==> src/rtl/calc_hist.sv <==
// calc_hist: button calculator with edge-detected execute, signed overflow flag and circular undo history
// Ports: clk; btnu sync active-high reset; btnd execute; btnz undo; {btnl,btnc,btnr} opcode;
//        sw operand B; led accumulator; ovf ADD/SUB signed overflow; empty no history; hist_cnt valid entries
module calc_hist #(
  parameter int WIDTH = 16,
  parameter int DEPTH = 4
) (
  input  logic                         clk,
  input  logic                         btnu,
  input  logic                         btnd,
  input  logic                         btnz,
  input  logic                         btnl,
  input  logic                         btnc,
  input  logic                         btnr,
  input  logic [WIDTH-1:0]             sw,
  output logic [WIDTH-1:0]             led,
  output logic                         ovf,
  output logic                         empty,
  output logic [$clog2(DEPTH+1)-1:0]   hist_cnt
);
  localparam int SW = $clog2(WIDTH);
  localparam int PW = $clog2(DEPTH);
  localparam int CW = $clog2(DEPTH+1);
  logic [WIDTH-1:0] acc_q, acc_d, res, sum, diff, asr;
  logic [WIDTH-1:0] hist_q [DEPTH];
  logic [PW-1:0]    wp_q, wp_d, wp_inc, wp_dec;
  logic [CW-1:0]    cnt_q, cnt_d;
  logic             ovf_q, ovf_d, ovf_res, btnd_q, btnz_q, exec, undo, do_undo, add_ov, sub_ov, lt;
  logic [2:0]       op;
  logic [SW-1:0]    sh;
  always_comb begin
    op      = {btnl, btnc, btnr};
    sh      = sw[SW-1:0];
    exec    = btnd & ~btnd_q;
    undo    = btnz & ~btnz_q;
    sum     = acc_q + sw;
    diff    = acc_q - sw;
    asr     = $signed(acc_q) >>> sh;
    lt      = $signed(acc_q) < $signed(sw);
    add_ov  = (acc_q[WIDTH-1] == sw[WIDTH-1]) & (sum[WIDTH-1] != acc_q[WIDTH-1]);
    sub_ov  = (acc_q[WIDTH-1] != sw[WIDTH-1]) & (diff[WIDTH-1] != acc_q[WIDTH-1]);
    res     = op == 3'd0 ? acc_q & sw :
              op == 3'd1 ? acc_q | sw :
              op == 3'd2 ? sum :
              op == 3'd3 ? diff :
              op == 3'd4 ? WIDTH'(lt) :
              op == 3'd5 ? acc_q << sh :
              op == 3'd6 ? asr : acc_q ^ sw;
    ovf_res = op == 3'd2 ? add_ov : op == 3'd3 ? sub_ov : 1'b0;
    wp_inc  = wp_q == PW'(DEPTH-1) ? '0 : wp_q + PW'(1);
    wp_dec  = wp_q == '0 ? PW'(DEPTH-1) : wp_q - PW'(1);
    // exec wins a same-cycle collision; the undo edge is simply dropped
    do_undo = undo & ~exec & (cnt_q != '0);
    acc_d   = exec ? res : do_undo ? hist_q[wp_dec] : acc_q;
    ovf_d   = exec ? ovf_res : do_undo ? 1'b0 : ovf_q;
    wp_d    = exec ? wp_inc : do_undo ? wp_dec : wp_q;
    cnt_d   = exec ? (cnt_q == CW'(DEPTH) ? cnt_q : cnt_q + CW'(1)) :
              do_undo ? cnt_q - CW'(1) : cnt_q;
  end
  // edge registers load the raw buttons during reset so a held button cannot fire on release
  always_ff @(posedge clk) begin
    btnd_q <= btnd;
    btnz_q <= btnz;
    if (btnu) begin
      acc_q <= '0;
      ovf_q <= 1'b0;
      wp_q  <= '0;
      cnt_q <= '0;
    end else begin
      acc_q <= acc_d;
      ovf_q <= ovf_d;
      wp_q  <= wp_d;
      cnt_q <= cnt_d;
    end
  end
  always_ff @(posedge clk)
    if (!btnu && exec) hist_q[wp_q] <= acc_q;
  assign led      = acc_q;
  assign ovf      = ovf_q;
  assign hist_cnt = cnt_q;
  assign empty    = cnt_q == '0;
endmodule

==> config.mk <==
export PLATFORM = ihp-sg13g2
export DESIGN_NAME = calc_hist
export DESIGN_NICKNAME = d
export VERILOG_FILES = /design/src/rtl/calc_hist.sv
export SDC_FILE = /design/constraint.sdc
export NUM_CORES = 1
export LEC_CHECK = 0
export ABC_CLOCK_PERIOD_IN_PS = 2000
export BUFFER_PORTS_ARGS = -buffer_cell sg13g2_buf_2
export CAP_MARGIN = 0
export CORE_MARGIN = 20
export CORE_UTILIZATION = 44
export CTS_CLUSTER_DIAMETER = 40
export DETAILED_ROUTE_END_ITERATION = 8
export PLACE_DENSITY = 0.72
export SLEW_MARGIN = 40
export SYNTH_ARGS = -nofsm -noshare
export SYNTH_HDL_FRONTEND = slang
export SYNTH_SLANG_ARGS = --single-unit
==> constraint.sdc <==
create_clock -name clk -period 2 [get_ports clk]
set_input_delay 0.2 -clock clk [delete_from_list [all_inputs] [get_ports clk]]
set_output_delay 0.2 -clock clk [all_outputs]
set_load 0.05 [all_outputs]
* Yosys cells after proc, flatten, opt, wreduce, memory -nomap -nowiden
Memory sizes are Yosys's and may differ from the RTL's.
Index checks and enable logic that the tools add are counted.
** Storage, ports and cells
- Memories kept :: 1
- Logic and storage cells :: 71
- Register bits :: 24
- RAM bits :: 64
- Latch bits :: 0
- Output and inout port bits :: 21
- Bits in read-only memories :: 0
- Input port bits :: 23
** Memory list
- hist_q :: words 4, width 16, rd ports 1, clocked after memory_dff 0, write ports 1, RTL line 25 : logic [WIDTH-1:0] hist_q [DEPTH];
** Cells by class
- Bitwise operators :: 12
- Shifts and indexed selects :: 2
- Eq/ne operators :: 13
- Add/sub/neg operators :: 6
- Reduce and logical (&&, ||, !) cells :: 8
- Multiplexer cells :: 22
- Multiply operators :: 0
- Order comparisons :: 1
- Div/mod/pow operators :: 0
** Operators with widths (count)
- 2-to-1 mux 16 bit :: 9
- adder 16 bit :: 1
- bitwise AND 16 bit :: 1
- < comparator 16 bit :: 1
- OR 16 bit :: 1
- left shift 16 x 4 -> 16 bit :: 1
- >>> shifter 16 x 4 -> 16 bit :: 1
- subtractor 16 bit :: 1
- bitwise XOR 16 bit :: 1
- == test 3 bit, second input constant :: 4
- 2-to-1 mux 3 bit :: 3
- 2-to-1 mux 2 bit :: 4
- bitwise AND 1 bit :: 6
- == test 3 x 2 -> 1 bit, second input constant :: 2
- zero test 3 bit :: 2
- 2-to-1 mux 1 bit :: 6
- adder 3 x 1 -> 3 bit, second input constant :: 1
- == test 3 x 1 -> 1 bit, second input constant :: 1
- != test 1 bit :: 3
- NOT 1 bit :: 3
- nonzero test 3 bit :: 1
- subtractor 3 x 1 -> 3 bit, second input constant :: 1
- adder 2 x 1 -> 2 bit, second input constant :: 1
- == test 2 bit, second input constant :: 1
- other kinds (8) :: 8

* Longest topological paths before layout
Gate-level depths: netlist of run 1.
- Depth after elaboration :: 9
- Gate-level depth with buffers :: 14

* Worst setup path before layout of run 1
OpenSTA, ideal clock, no wires.
- Kind :: reg2reg
- Start point :: register cnt_q[0] (netlist: hist_cnt[0])
- End point :: register acc_q[15] (netlist: led[15])
- Period minus slack after synthesis :: 1.975 ns
- Path buffers :: 2
- Stages on the path, launching flop included :: 14
- Arrival time :: 1.848 ns
- Setup slack :: 0.025 ns
- Data required time :: 1.873 ns
- Cells stage by stage :: dfrbpq_1 -> buf_1 -> or2_1 -> nor2_1 -> nor2b_1 -> buf_1 -> nor2_1 -> a21oi_1 -> nand2b_1 -> a21oi_1 -> a221oi_1 -> inv_1 -> or4_1 -> o21ai_1
** Between the ends
- Word-level cells in the longest chain between the ends :: 3
** Ends and longest elaborated chain
- start, declared :: RTL line 27 : logic [CW-1:0] cnt_q, cnt_d;
- start signal, assigned :: RTL line 73 : cnt_q <= cnt_d;
- nonzero test 3 bit :: RTL line 53 : do_undo = undo & ~exec & (cnt_q != '0);
- bitwise AND 1 bit :: RTL line 53
- nonzero test 2 bit (no source line)
- end signal, assigned :: RTL line 65 : acc_q <= '0;
- end signal, assigned :: RTL line 70 : acc_q <= acc_d;
- end, declared :: RTL line 24 : logic [WIDTH-1:0] acc_q, acc_d, res, sum, diff, asr;
Every way passes these cells.
A chain may end at the register's enable or synchronous reset.

* Worst setup path after layout of run 1
- Start point :: register acc_q[9] (netlist: led[9])
- End point :: register acc_q[11] (netlist: led[11])
** Between the ends
- Word-level cells in the longest chain between the ends :: 9
** Ends and longest elaborated chain
- >>> shifter 16 x 4 -> 16 bit :: RTL line 38 : asr = $signed(acc_q) >>> sh;
- 2-to-1 mux 16 bit :: RTL line 48 : op == 3'd6 ? asr : acc_q ^ sw;
- 2-to-1 mux 16 bit :: RTL line 47 : op == 3'd5 ? acc_q << sh :
- 2-to-1 mux 16 bit :: RTL line 46 : op == 3'd4 ? WIDTH'(lt) :
- 2-to-1 mux 16 bit :: RTL line 45 : op == 3'd3 ? diff :
- 2-to-1 mux 16 bit (*) :: RTL line 44 : op == 3'd2 ? sum :
- 2-to-1 mux 16 bit (*) :: RTL line 43 : op == 3'd1 ? acc_q | sw :
- 2-to-1 mux 16 bit (*) :: RTL line 42 : res = op == 3'd0 ? acc_q & sw :
- 2-to-1 mux 16 bit (*) :: RTL line 54 : acc_d = exec ? res : do_undo ? hist_q[wp_dec] : acc_q;
Mark *: on every way between the ends. The rest lies on a longest branch, timed or not.

==> results of run 1 <==
==> critical path: cells and delay by family (launching register included) <==
| kind | cells | cell delay (ns) |
|---|---|---|
| flops | 1 | 0.23 |
| buf+inv | 3 | 0.30 |
| xor+xnor | 1 | 0.11 |
| simple gates | 2 | 0.28 |
| compound gates | 8 | 0.90 |
==> final timing paths <==
path,start,end,slack [ns],cells past startpoint
worst min-delay path,btnu,wp_q[1],0.13,2
worst max-delay path,led[9],led[11],0.03,14
worst max register to register,led[9],led[11],0.03,14
worst min register to register,hist_q[3][9],hist_q[3][9],0.29,2
==> flip-flops by register name (all words and copies together), names as in the netlist <==
signal and count:
ovf 1, hist_cnt 3, btnd_q 1, hist_q 64
wp_q 2, led 16, btnz_q 1
==> where the power goes <==
group	internal, mW	switching [mW]
logic	0.574	0.742
clock network	1.21	0.565
registers	2.65	0.0909
==> kinds of logic after synthesis <==
kind of cell	Yosys count
buffers and inverters	139
AO/OA/AOI/OAI	309
AND/OR/NAND/NOR	329
multiplexers	116
XOR/XNOR	26
other	1
flip-flops	88
==> stage by stage <==
stage	total power, mW	util (%)	TNS, ns	instances
final	5.83	54.5	0	1285
after detailed placement	4.02	51.4	-1.05	1247
after floorplan	3.64	-	0	1095
after global routing	6.03	54.5	-0.243	1285
after CTS	5.81	54.1	0	1274
after global placement	4.00	51.4	-0.124	1245
==> per-layer routing <==
layer,vias to the layer above,wire (um)
Metal2,3888,17600
Metal4,12,3080
Metal1,4136,-
Metal3,495,16000
Metal5,-,127
==> placed cells by master, fill, tap and decap left out, drive strengths merged, types with 34 or more instances in the layout <==
cell      n
a221oi   34
o21ai   121
nor2    100
a21oi   104
buf     287
nand2    84
dfrbpq   88
inv      40
tiehi    88
mux2     93
==> repair_timing <==
item                                    4_1_cts  5_1_grt
setup buffers                                 0       11
endpoints found under the setup margin        0       13
hold buffers                                  2        0
endpoints found under the hold margin         2        0
resized for setup                             0       21
==> layout make-up <==
type | instances | share of cell area (%)
clock buffers | 17 | 4.41
flip-flops and latches | 88 | 25.5
clock inverters | 8 | 0.256
multi-input cells | 780 | 52.1
repair buffers | 272 | 13.0
inverters | 32 | 1.04
tie cells | 88 | 3.76
==> results.txt, run 1 <==
----------------------------------------------------
[Logic synthesis]
  Ys flop type ... dfrbpq_1
  Simple logic cell fraction of the synthesized area ... 19.4%
  Synth Cell Area ... 14200 um^2
  Xor-xnor portion of the synthesized cell area ... 2.67%
  Most used standard cells in the synthesized netlist ... o21ai_1, a21oi_1, nor2_1
  Compound-Gate Fraction of Synth Area ... 22.1%
  Avg Inst Size Synth ... 14.0 um^2
  Synthesis Warnings ... 1
  Count of cell types in the netlist ... 34
  Leading area contributor after synthesis ... dfrbpq_1
  Number of cells produced by synthesis ... 1008
  Number of flip-flops and latches in the synthesized netlist ... 88
  Largest family of logic cells by synthesized area ... compound AO/OA/AOI/OAI gates
  Mux share of post-synthesis cell area ... 18.1%
  Sequential fraction of the synthesis area ... 30.5%
  Synth top area share ... 30.5%
  Cell with the most instances after synthesis ... o21ai_1
  Dominant cells by area after synthesis ... dfrbpq_1, mux2_1, o21ai_1

[Placed design]
  Placed cell area ... 16000 um^2
  Half-perimeter wire length after detailed placement ... 29800 um
  Number of port buffers ... 43
  Placement-stage worst setup slack ... -0.174 ns
  Final weighted congestion of routability-driven global placement ... 0.566

[Worst setup path]
  Slowest Stage Delay on Critical Path ... 0.23 ns
  Category of the critical setup timing path ... reg -> reg
  Critical Path RT ... 2.14 ns
  Capturing element type of the critical path ... flop
  Chain of cells forming the critical path ... nor2b_1 > a21oi_1 > a221oi_1 > o21ai_1 > buf_1 > o21ai_1 > buf_2 > buf_1 > o21ai_1 > xor2_1 > o21ai_1 > a22oi_1 > nand2b_1 > a221oi_1
  Largest fanout on the critical path ... 7
  Crit-path slowest cell ... dfrbpq_2
  Arr. time, crit path ... 2.11 ns
  Startpoint class of the critical path ... flop
  Most frequent cell on the critical path ... o21ai_1

[Timing]
  Largest clock skew in the final design ... 0.0131 ns
  Post-Route Hold Slack ... 0.128 ns
  Number of hold violations in the final report ... 0
  Pins over their fanout limit ... 1
  Final worst-path setup slack ... 0.0290 ns
  Min Clock Period, post-route ... 1.97 ns
  Period utilization ... 98.5%
  Final slew viol count ... 0
  Slew HR ... 80.7%
  Tightest Pin Transition ... 0.483 ns
  Setup repair after global routing missed its margin ... true
  Max Clock Freq ... 507 MHz
  Number of failing setup endpoints in the final timing report ... 0

[Global route]
  Via count of the first global-routing pass ... 8166
  Metal3 Usage GRT ... 15.8%
  Global Route Usage Sum ... 10.1%
  Maximum number of pins on one net before global-route repair ... 17
  Metal4 Use GR ... 0.579%
  Wire length of the first global-routing pass ... 56100 um
  Initial antenna violation count ... 0
  Global-route track usage on Metal2 ... 25.2%
  Most used routing layer in global routing ... Metal2
  Total global routing overflow ... 0

[Final layout]
  Layout cell share with drive strength beyond 1 ... 8.17%
  Area of combinational cells with multiple inputs ... 8850 um^2
  Sequential standard cell area ... 4320 um^2
  Area Overhead vs Synth ... 20.0%
  Ant diodes ... 0
  Final standard cell area without fillers ... 17000 um^2
  Fill cell total of the finished layout ... 1790
  NumNets Final ... 1302

[Route]
  Routed Wire Length ... 36900 um
  Vias ... 8531
  Post-detailed-route wirelength per cell ... 28.7 um
  DRC violations left ... 0
  1st-iter DRT viols ... 647
  Post-DR vias/cell ... 6.64
  Remaining antenna violation count after routing ... 0
  First-pass DRT Iterations ... 5

[Die]
  Well-Tap Cells ... 0
  Top-level port count ... 44
  Placeable Area ... 31100 um^2
  Total die area ... 48100 um^2
  Chip Width ... 219 um
  Starting utilization of the core area ... 45.5%
  Number of cell rows ... 46
  Floorplan die height ... 219 um

[Run status]
  Run status ... complete, but fails checks
  Failing checks ... fanout limit

[Clocking]
  CTS tree ... done
  Clock latency on the worst-skew pair ... 0.30 ns
  Clock Sink Count ... 88
  TritonCTS buffer count ... 17
  Buffer cell driving the clock tree root ... buf_8
  Deepest level of the CTS H-tree ... 4
  Clock slew at reported path FFs ... 0.03 ns
  Max clock buf depth ... 2

[Job]
  # Max-Cap Violations ... 0

[Power and ir drop]
  Leak ... 968 nW
  Worst voltage drop across the vdd grid ... 10.6 mV
  Cell Pwr Density ... 343 nW/um^2

[Worst hold path]
  Worst min path class ... in -> reg

----------------------------------------------------
No activity file was read; power rests on OpenSTA's default activity.
==> inputs of run 2 (changes only) <==
- CORE_ASPECT_RATIO: not set -> 0.5
- SETUP_SLACK_MARGIN: not set -> 0.3
==> run 2 against run 1 <==
The flow finishes with violations (fanout limit, setup timing). Sequential share of layout area is 0.65 points lower. Clock power is 6% higher. Wire length is 9.1% higher. Count of clock-buffer cells in the layout is 7 higher. Worst setup slack worse by 0.037 ns. Critical path type unchanged. Worst hold slack worse by 0.11 ns. Critical endpoint is now ovf. Critical path depth is 1 lower. Combinational power is 7% higher. Via count is 4.4% higher. Power is 3.5% higher. Design area is 2.8% higher. Global-route usage is 0.48 points higher.
==> results.txt, run 2 (synthesis gave the netlist of run 1 again) <==
----------------------------------------------------
[Clocking]
  Buffer cell driving the clock tree root ... buf_8
  Clock Sink Count ... 88
  CTS tree ... done
  Clock slew at reported path FFs ... 0.03 ns
  Clock latency on the worst-skew pair ... 0.30 ns
  TritonCTS buffer count ... 17
  Max clock buf depth ... 2
  Deepest level of the CTS H-tree ... 4

[Die]
  Chip Width ... 294 um
  Top-level port count ... 44
  Placeable Area ... 30700 um^2
  Total die area ... 49000 um^2
  Well-Tap Cells ... 0
  Starting utilization of the core area ... 46.2%
  Floorplan die height ... 167 um
  Number of cell rows ... 32

[Worst setup path]
  RR Endpoint ... ovf
  Critical path's top delay family ... compound AO/OA/AOI/OAI gates
  Internal reg-to-reg setup slack ... -0.008 ns
  Capturing element type of the critical path ... flop
  Arr. time, crit path ... 2.16 ns
  Crit-path slowest cell ... dfrbpq_2
  Category of the critical setup timing path ... reg -> reg
  Startpoint class of the critical path ... flop
  Critical Path RT ... 2.15 ns
  R2R cell count ... 13
  Largest fanout on the critical path ... 5
  Startpoint of the worst register-to-register path ... led[8]
  Chain of cells forming the critical path ... nand2b_2 > a21o_1 > a221oi_1 > o21ai_1 > buf_2 > nor3_2 > a221oi_1 > buf_2 > nor3_1 > a21oi_2 > o21ai_1 > a221oi_1 > a221oi_1
  Slowest Stage Delay on Critical Path ... 0.21 ns
  Crit path buffers/inverters ... 2
  Most frequent cell on the critical path ... a221oi_1

[Timing]
  Tightest Pin Transition ... 0.496 ns
  Post-Route Hold Slack ... 0.0147 ns
  Slew HR ... 80.2%
  Final slew viol count ... 0
  Final worst-path setup slack ... -0.00806 ns
  Number of failing setup endpoints in the final timing report ... 1
  Setup repair after global routing missed its margin ... true
  Largest clock skew in the final design ... 0.0101 ns
  Period utilization ... 100%
  Pins over their fanout limit ... 1
  Min Clock Period, post-route ... 2.01 ns
  Number of hold violations in the final report ... 0
  Max Clock Freq ... 498 MHz

[Route]
  Routed Wire Length ... 40200 um
  Post-DR vias/cell ... 6.81
  Post-detailed-route wirelength per cell ... 30.7 um
  Remaining antenna violation count after routing ... 0
  Vias ... 8903
  DRC violations left ... 0
  1st-iter DRT viols ... 704
  First-pass DRT Iterations ... 5

[Power and ir drop]
  Worst voltage drop across the vdd grid ... 6.33 mV
  Gate power share ... 23.4%
  Overall power after layout ... 6.04 mW
  Power Internal ... 4.51 mW
  Clock network fraction of design power ... 30.9%
  Switching share of power ... 25.2%
  Proportion of power drawn by flip-flops and latches ... 45.7%
  Switching pwr ... 1.52 mW
  Leak ... 934 nW
  Cell Pwr Density ... 346 nW/um^2

[Run status]
  Run status ... complete, but fails checks
  Failing checks ... fanout limit, setup timing

[Worst hold path]
  Hold Crit Endpoint ... btnd_q
  Start point of the worst hold path ... btnd
  Hold Path Stages ... 1
  Worst min path class ... in -> reg

[Final layout]
  Most common library cell in the layout ignoring fill and taps ... buf_1
  Flip-flop count of the largest register, all copies and words added ... 64
  Fin util ... 56.9%
  Fill cell total of the finished layout ... 1644
  Layout cell share with drive strength beyond 1 ... 11.9%
  Ant diodes ... 0
  Area Overhead vs Synth ... 23.4%
  Final standard cell area without fillers ... 17500 um^2
  Register ranked first by flip-flop count ... hist_q
  Commonest cells after routing, fill and taps aside ... buf_1, o21ai_1, nor2_1
  NumNets Final ... 1318

[Placed design]
  Half-perimeter wire length after detailed placement ... 30500 um
  Final weighted congestion of routability-driven global placement ... 0.521
  Number of port buffers ... 43
  Placed cell area ... 15900 um^2

[Global route]
  Maximum number of pins on one net before global-route repair ... 17
  Initial antenna violation count ... 0
  Via count of the first global-routing pass ... 8626
  Wire length of the first global-routing pass ... 61200 um
  Global Route Usage Sum ... 10.6%
  Total global routing overflow ... 0

[Job]
  # Max-Cap Violations ... 0

----------------------------------------------------
[run 2: changes by cell type in the layout (fill, tap and decap cells not counted), sizes merged]
cell / before / now
buf: 287 / 311
dlygate4sd3: 2 / 1
[run 2: layout make-up]
class / count / area (um^2) / area share [%]
clock buffer: 24 / 800 / 4.58
clock inverter: 8 / 43.5 / 0.249
inverter: 32 / 176 / 1.01
multi-input combinational: 780 / 8990 / 51.5
sequential: 88 / 4330 / 24.8
tie: 88 / 639 / 3.66
timing repair buffer: 288 / 2480 / 14.2
[run 2: repair_timing]
action / 4_1_cts / 5_1_grt
pin swaps: 43 / 49
hold buffers: 1 / 0
endpoints found under the setup margin: 16 / 17
setup buffers: 27 / 17
hold endpoints to repair: 1 / 0
resized for setup: 47 / 32
[run 2: power groups by stage]
stage	registers, mW	clock network [mW]	logic (mW)
floorplan	2.77	0	0.889
global placement	2.76	0	1.24
detailed placement	2.77	0	1.26
CTS	2.75	1.86	1.33
global route	2.77	1.94	1.50
finish	2.76	1.87	1.41
[run 2: worst max path at each step]
| stage | from | end | slack, ns | cells past startpoint |
|---|---|---|---|---|
| finish | led[8] | ovf | -0.008 | 13 |
| global route | led[8] | ovf | -0.15 | 13 |
| CTS | led[8] | ovf | 0.03 | 12 |
| detailed placement | sw[0] | ovf | -0.14 | 13 |
| global placement | sw[0] | led[15] | -0.08 | 13 |
| floorplan | led[8] | ovf | 0.16 | 13 |
[run 2: per-layer routing]
layer	vias up	global-route usage, %	wire [um]
Metal2	4149	25.1	18600
Metal1	4168	-	-
Metal5	-	0	182
Metal4	21	0.332	2940
Metal3	565	17.7	18500
[run 2: worst register-to-register path: stages, from the launching register on]
cell and delay [ns]:
dfrbpq_2 0.21, nand2b_2 0.06, a21o_1 0.12, a221oi_1 0.14
o21ai_1 0.16, buf_2 0.12, nor3_2 0.14, a221oi_1 0.12
buf_2 0.12, nor3_1 0.18, a21oi_2 0.08, o21ai_1 0.12
a221oi_1 0.11, a221oi_1 0.17
[run 2: through the flow]
stage	setup slack [ns]	setup TNS, ns	std cells
2_1_floorplan	0.162	0	1095
6_report	-0.00806	-0.00806	1308
3_3_place_gp	-0.0842	-0.148	1231
3_5_place_dp	-0.144	-0.438	1231
5_1_grt	-0.145	-0.538	1308
4_1_cts	0.0253	0	1291
==> inputs of run 3 (changes only) <==
- CTS_BUF_LIST: not set -> sg13g2_buf_8
==> run 3 against run 2 <==
The flow still finishes with violations (fanout limit, setup timing). Via count fell by 0.64%. Die area did not move. Highest routed layer unchanged. Fmax rose by 0.11%. Critical path depth did not move. Register-to-register slack barely moved.
==> results.txt, run 3 (synthesis gave the netlist of run 1 again) <==
----------------------------------------------------
[Timing]
  Max Clock Freq ... 499 MHz
  Slew HR ... 79.7%
  Post-Route Hold Slack ... 0.0718 ns
  Final worst-path setup slack ... -0.00576 ns
  Pins over their fanout limit ... 1
  Min Clock Period, post-route ... 2.01 ns
  Final slew viol count ... 0
  Period utilization ... 100%
  Number of failing setup endpoints in the final timing report ... 2
  Setup repair after global routing missed its margin ... true
  Number of hold violations in the final report ... 0
  Largest clock skew in the final design ... 0.00839 ns
  Tightest Pin Transition ... 0.509 ns

[Worst setup path]
  Slowest Stage Delay on Critical Path ... 0.21 ns
  R2R cell count ... 13
  Critical Path RT ... 2.08 ns
  Crit-path slowest cell ... dfrbpq_2
  Most frequent cell on the critical path ... o21ai_1
  Capturing element type of the critical path ... flop
  Startpoint class of the critical path ... flop
  Arr. time, crit path ... 2.09 ns
  Category of the critical setup timing path ... reg -> reg
  Chain of cells forming the critical path ... nand2b_2 > a21o_1 > a221oi_1 > o21ai_1 > o21ai_1 > buf_2 > buf_2 > o21ai_1 > xor2_1 > o21ai_1 > a22oi_1 > nand2b_1 > a221oi_1
  Largest fanout on the critical path ... 5

[Die]
  Total die area ... 49000 um^2
  Floorplan die height ... 167 um
  Top-level port count ... 44
  Number of cell rows ... 32
  Chip Width ... 294 um
  Placeable Area ... 30700 um^2
  Well-Tap Cells ... 0
  Starting utilization of the core area ... 46.2%

[Route]
  1st-iter DRT viols ... 647
  Routed Wire Length ... 39000 um
  Vias ... 8846
  Post-detailed-route wirelength per cell ... 29.5 um
  Post-DR vias/cell ... 6.69
  DRC violations left ... 0
  Remaining antenna violation count after routing ... 0
  First-pass DRT Iterations ... 5

[Final layout]
  Most common library cell in the layout ignoring fill and taps ... buf_1
  Ant diodes ... 0
  Layout cell share with drive strength beyond 1 ... 12.4%
  NumNets Final ... 1333
  Register ranked first by flip-flop count ... hist_q
  Fin util ... 56.2%
  Flip-flop count of the largest register, all copies and words added ... 64
  Area Overhead vs Synth ... 21.8%
  Commonest cells after routing, fill and taps aside ... buf_1, o21ai_1, nor2_1

[Worst hold path]
  Worst min path class ... in -> reg
  Hold Path Stages ... 1

[Placed design]
  Half-perimeter wire length after detailed placement ... 30500 um
  Placement-stage worst setup slack ... -0.144 ns
  Final weighted congestion of routability-driven global placement ... 0.521
  Number of port buffers ... 43

[Run status]
  Run status ... complete, but fails checks
  Failing checks ... fanout limit, setup timing

[Global route]
  Global Route Usage Sum ... 10.2%
  Wire length of the first global-routing pass ... 59200 um
  Initial antenna violation count ... 0
  Via count of the first global-routing pass ... 8548
  Total global routing overflow ... 0
  Maximum number of pins on one net before global-route repair ... 17

[Clocking]
  Max clock buf depth ... 2
  Clock latency on the worst-skew pair ... 0.23 ns
  Number of hold-repair buffers added at the cts stage ... 0
  TritonCTS buffer count ... 17
  CTS tree ... done
  Clock Sink Count ... 88
  Buffer cell driving the clock tree root ... buf_8
  Clock slew at reported path FFs ... 0.04 ns
  Deepest level of the CTS H-tree ... 4

[Power and ir drop]
  Worst voltage drop across the vdd grid ... 3.20 mV
  Overall power after layout ... 5.31 mW
  Cell Pwr Density ... 308 nW/um^2
  Leak ... 936 nW

[Job]
  # Max-Cap Violations ... 0

----------------------------------------------------
-- run 3: repair_timing --
action / in CTS / in global routing
setup endpoints to repair: 15 / 17
setup buffers: 38 / 22
hold endpoints to repair: 0 / 0
cloned: 0 / 0
pin swaps: 48 / 47
gates resized for setup: 49 / 41
-- run 3: per-stage QoR --
step,TNS (ns),instances,area (um^2)
CTS,0,1301,16900
finish,-0.0108,1323,17200
global route,-0.597,1323,17200
floorplan,0,1095,14900
detailed placement,-0.438,1231,15900
global placement,-0.148,1231,15900
-- run 3: worst paths after layout --
check | start | to | slack, ns
max reg2reg | led[8] | led[11] | -0.006
max | led[8] | led[11] | -0.006
min | btnz | btnz_q | 0.07
min reg2reg | hist_q[3][1] | hist_q[3][1] | 0.29
-- run 3: final cells by class --
cell class                      count  area [um^2]
Clock buffer                       17          401
Multi-Input combinational cell    780         9010
Fill cell                        1680        13400
Sequential cell                    88         4330
Inverter                           32          174
Timing Repair Buffer              303         2600
Clock inverter                     15         81.6
Tie cell                           88          639
-- run 3: report_power, final --
| group | internal (mW) | switching (mW) |
|---|---|---|
| Clock | 0.642 | 0.493 |
| Sequential | 2.65 | 0.0996 |
| Combinational | 0.628 | 0.794 |
-- run 3: worst max-delay path, delay by kind of cell (launching register included) --
kind                      cells  cell delay [ns]
AOI/OAI and AO/OA             8             1.15
buffers and inverters         2             0.22
DFF                           1             0.21
and+or+nand+nor               2             0.17
xor gates and xnor gates      1             0.11
-- run 3: metal layers --
layer / vias to the layer above / routed length (um) / global-route usage (%)
Metal1: 4204 / - / -
Metal2: 4109 / 18100 / 23.8
Metal3: 505 / 18200 / 17.4
Metal4: 28 / 2550 / 0.332
Metal5: - / 186 / 0
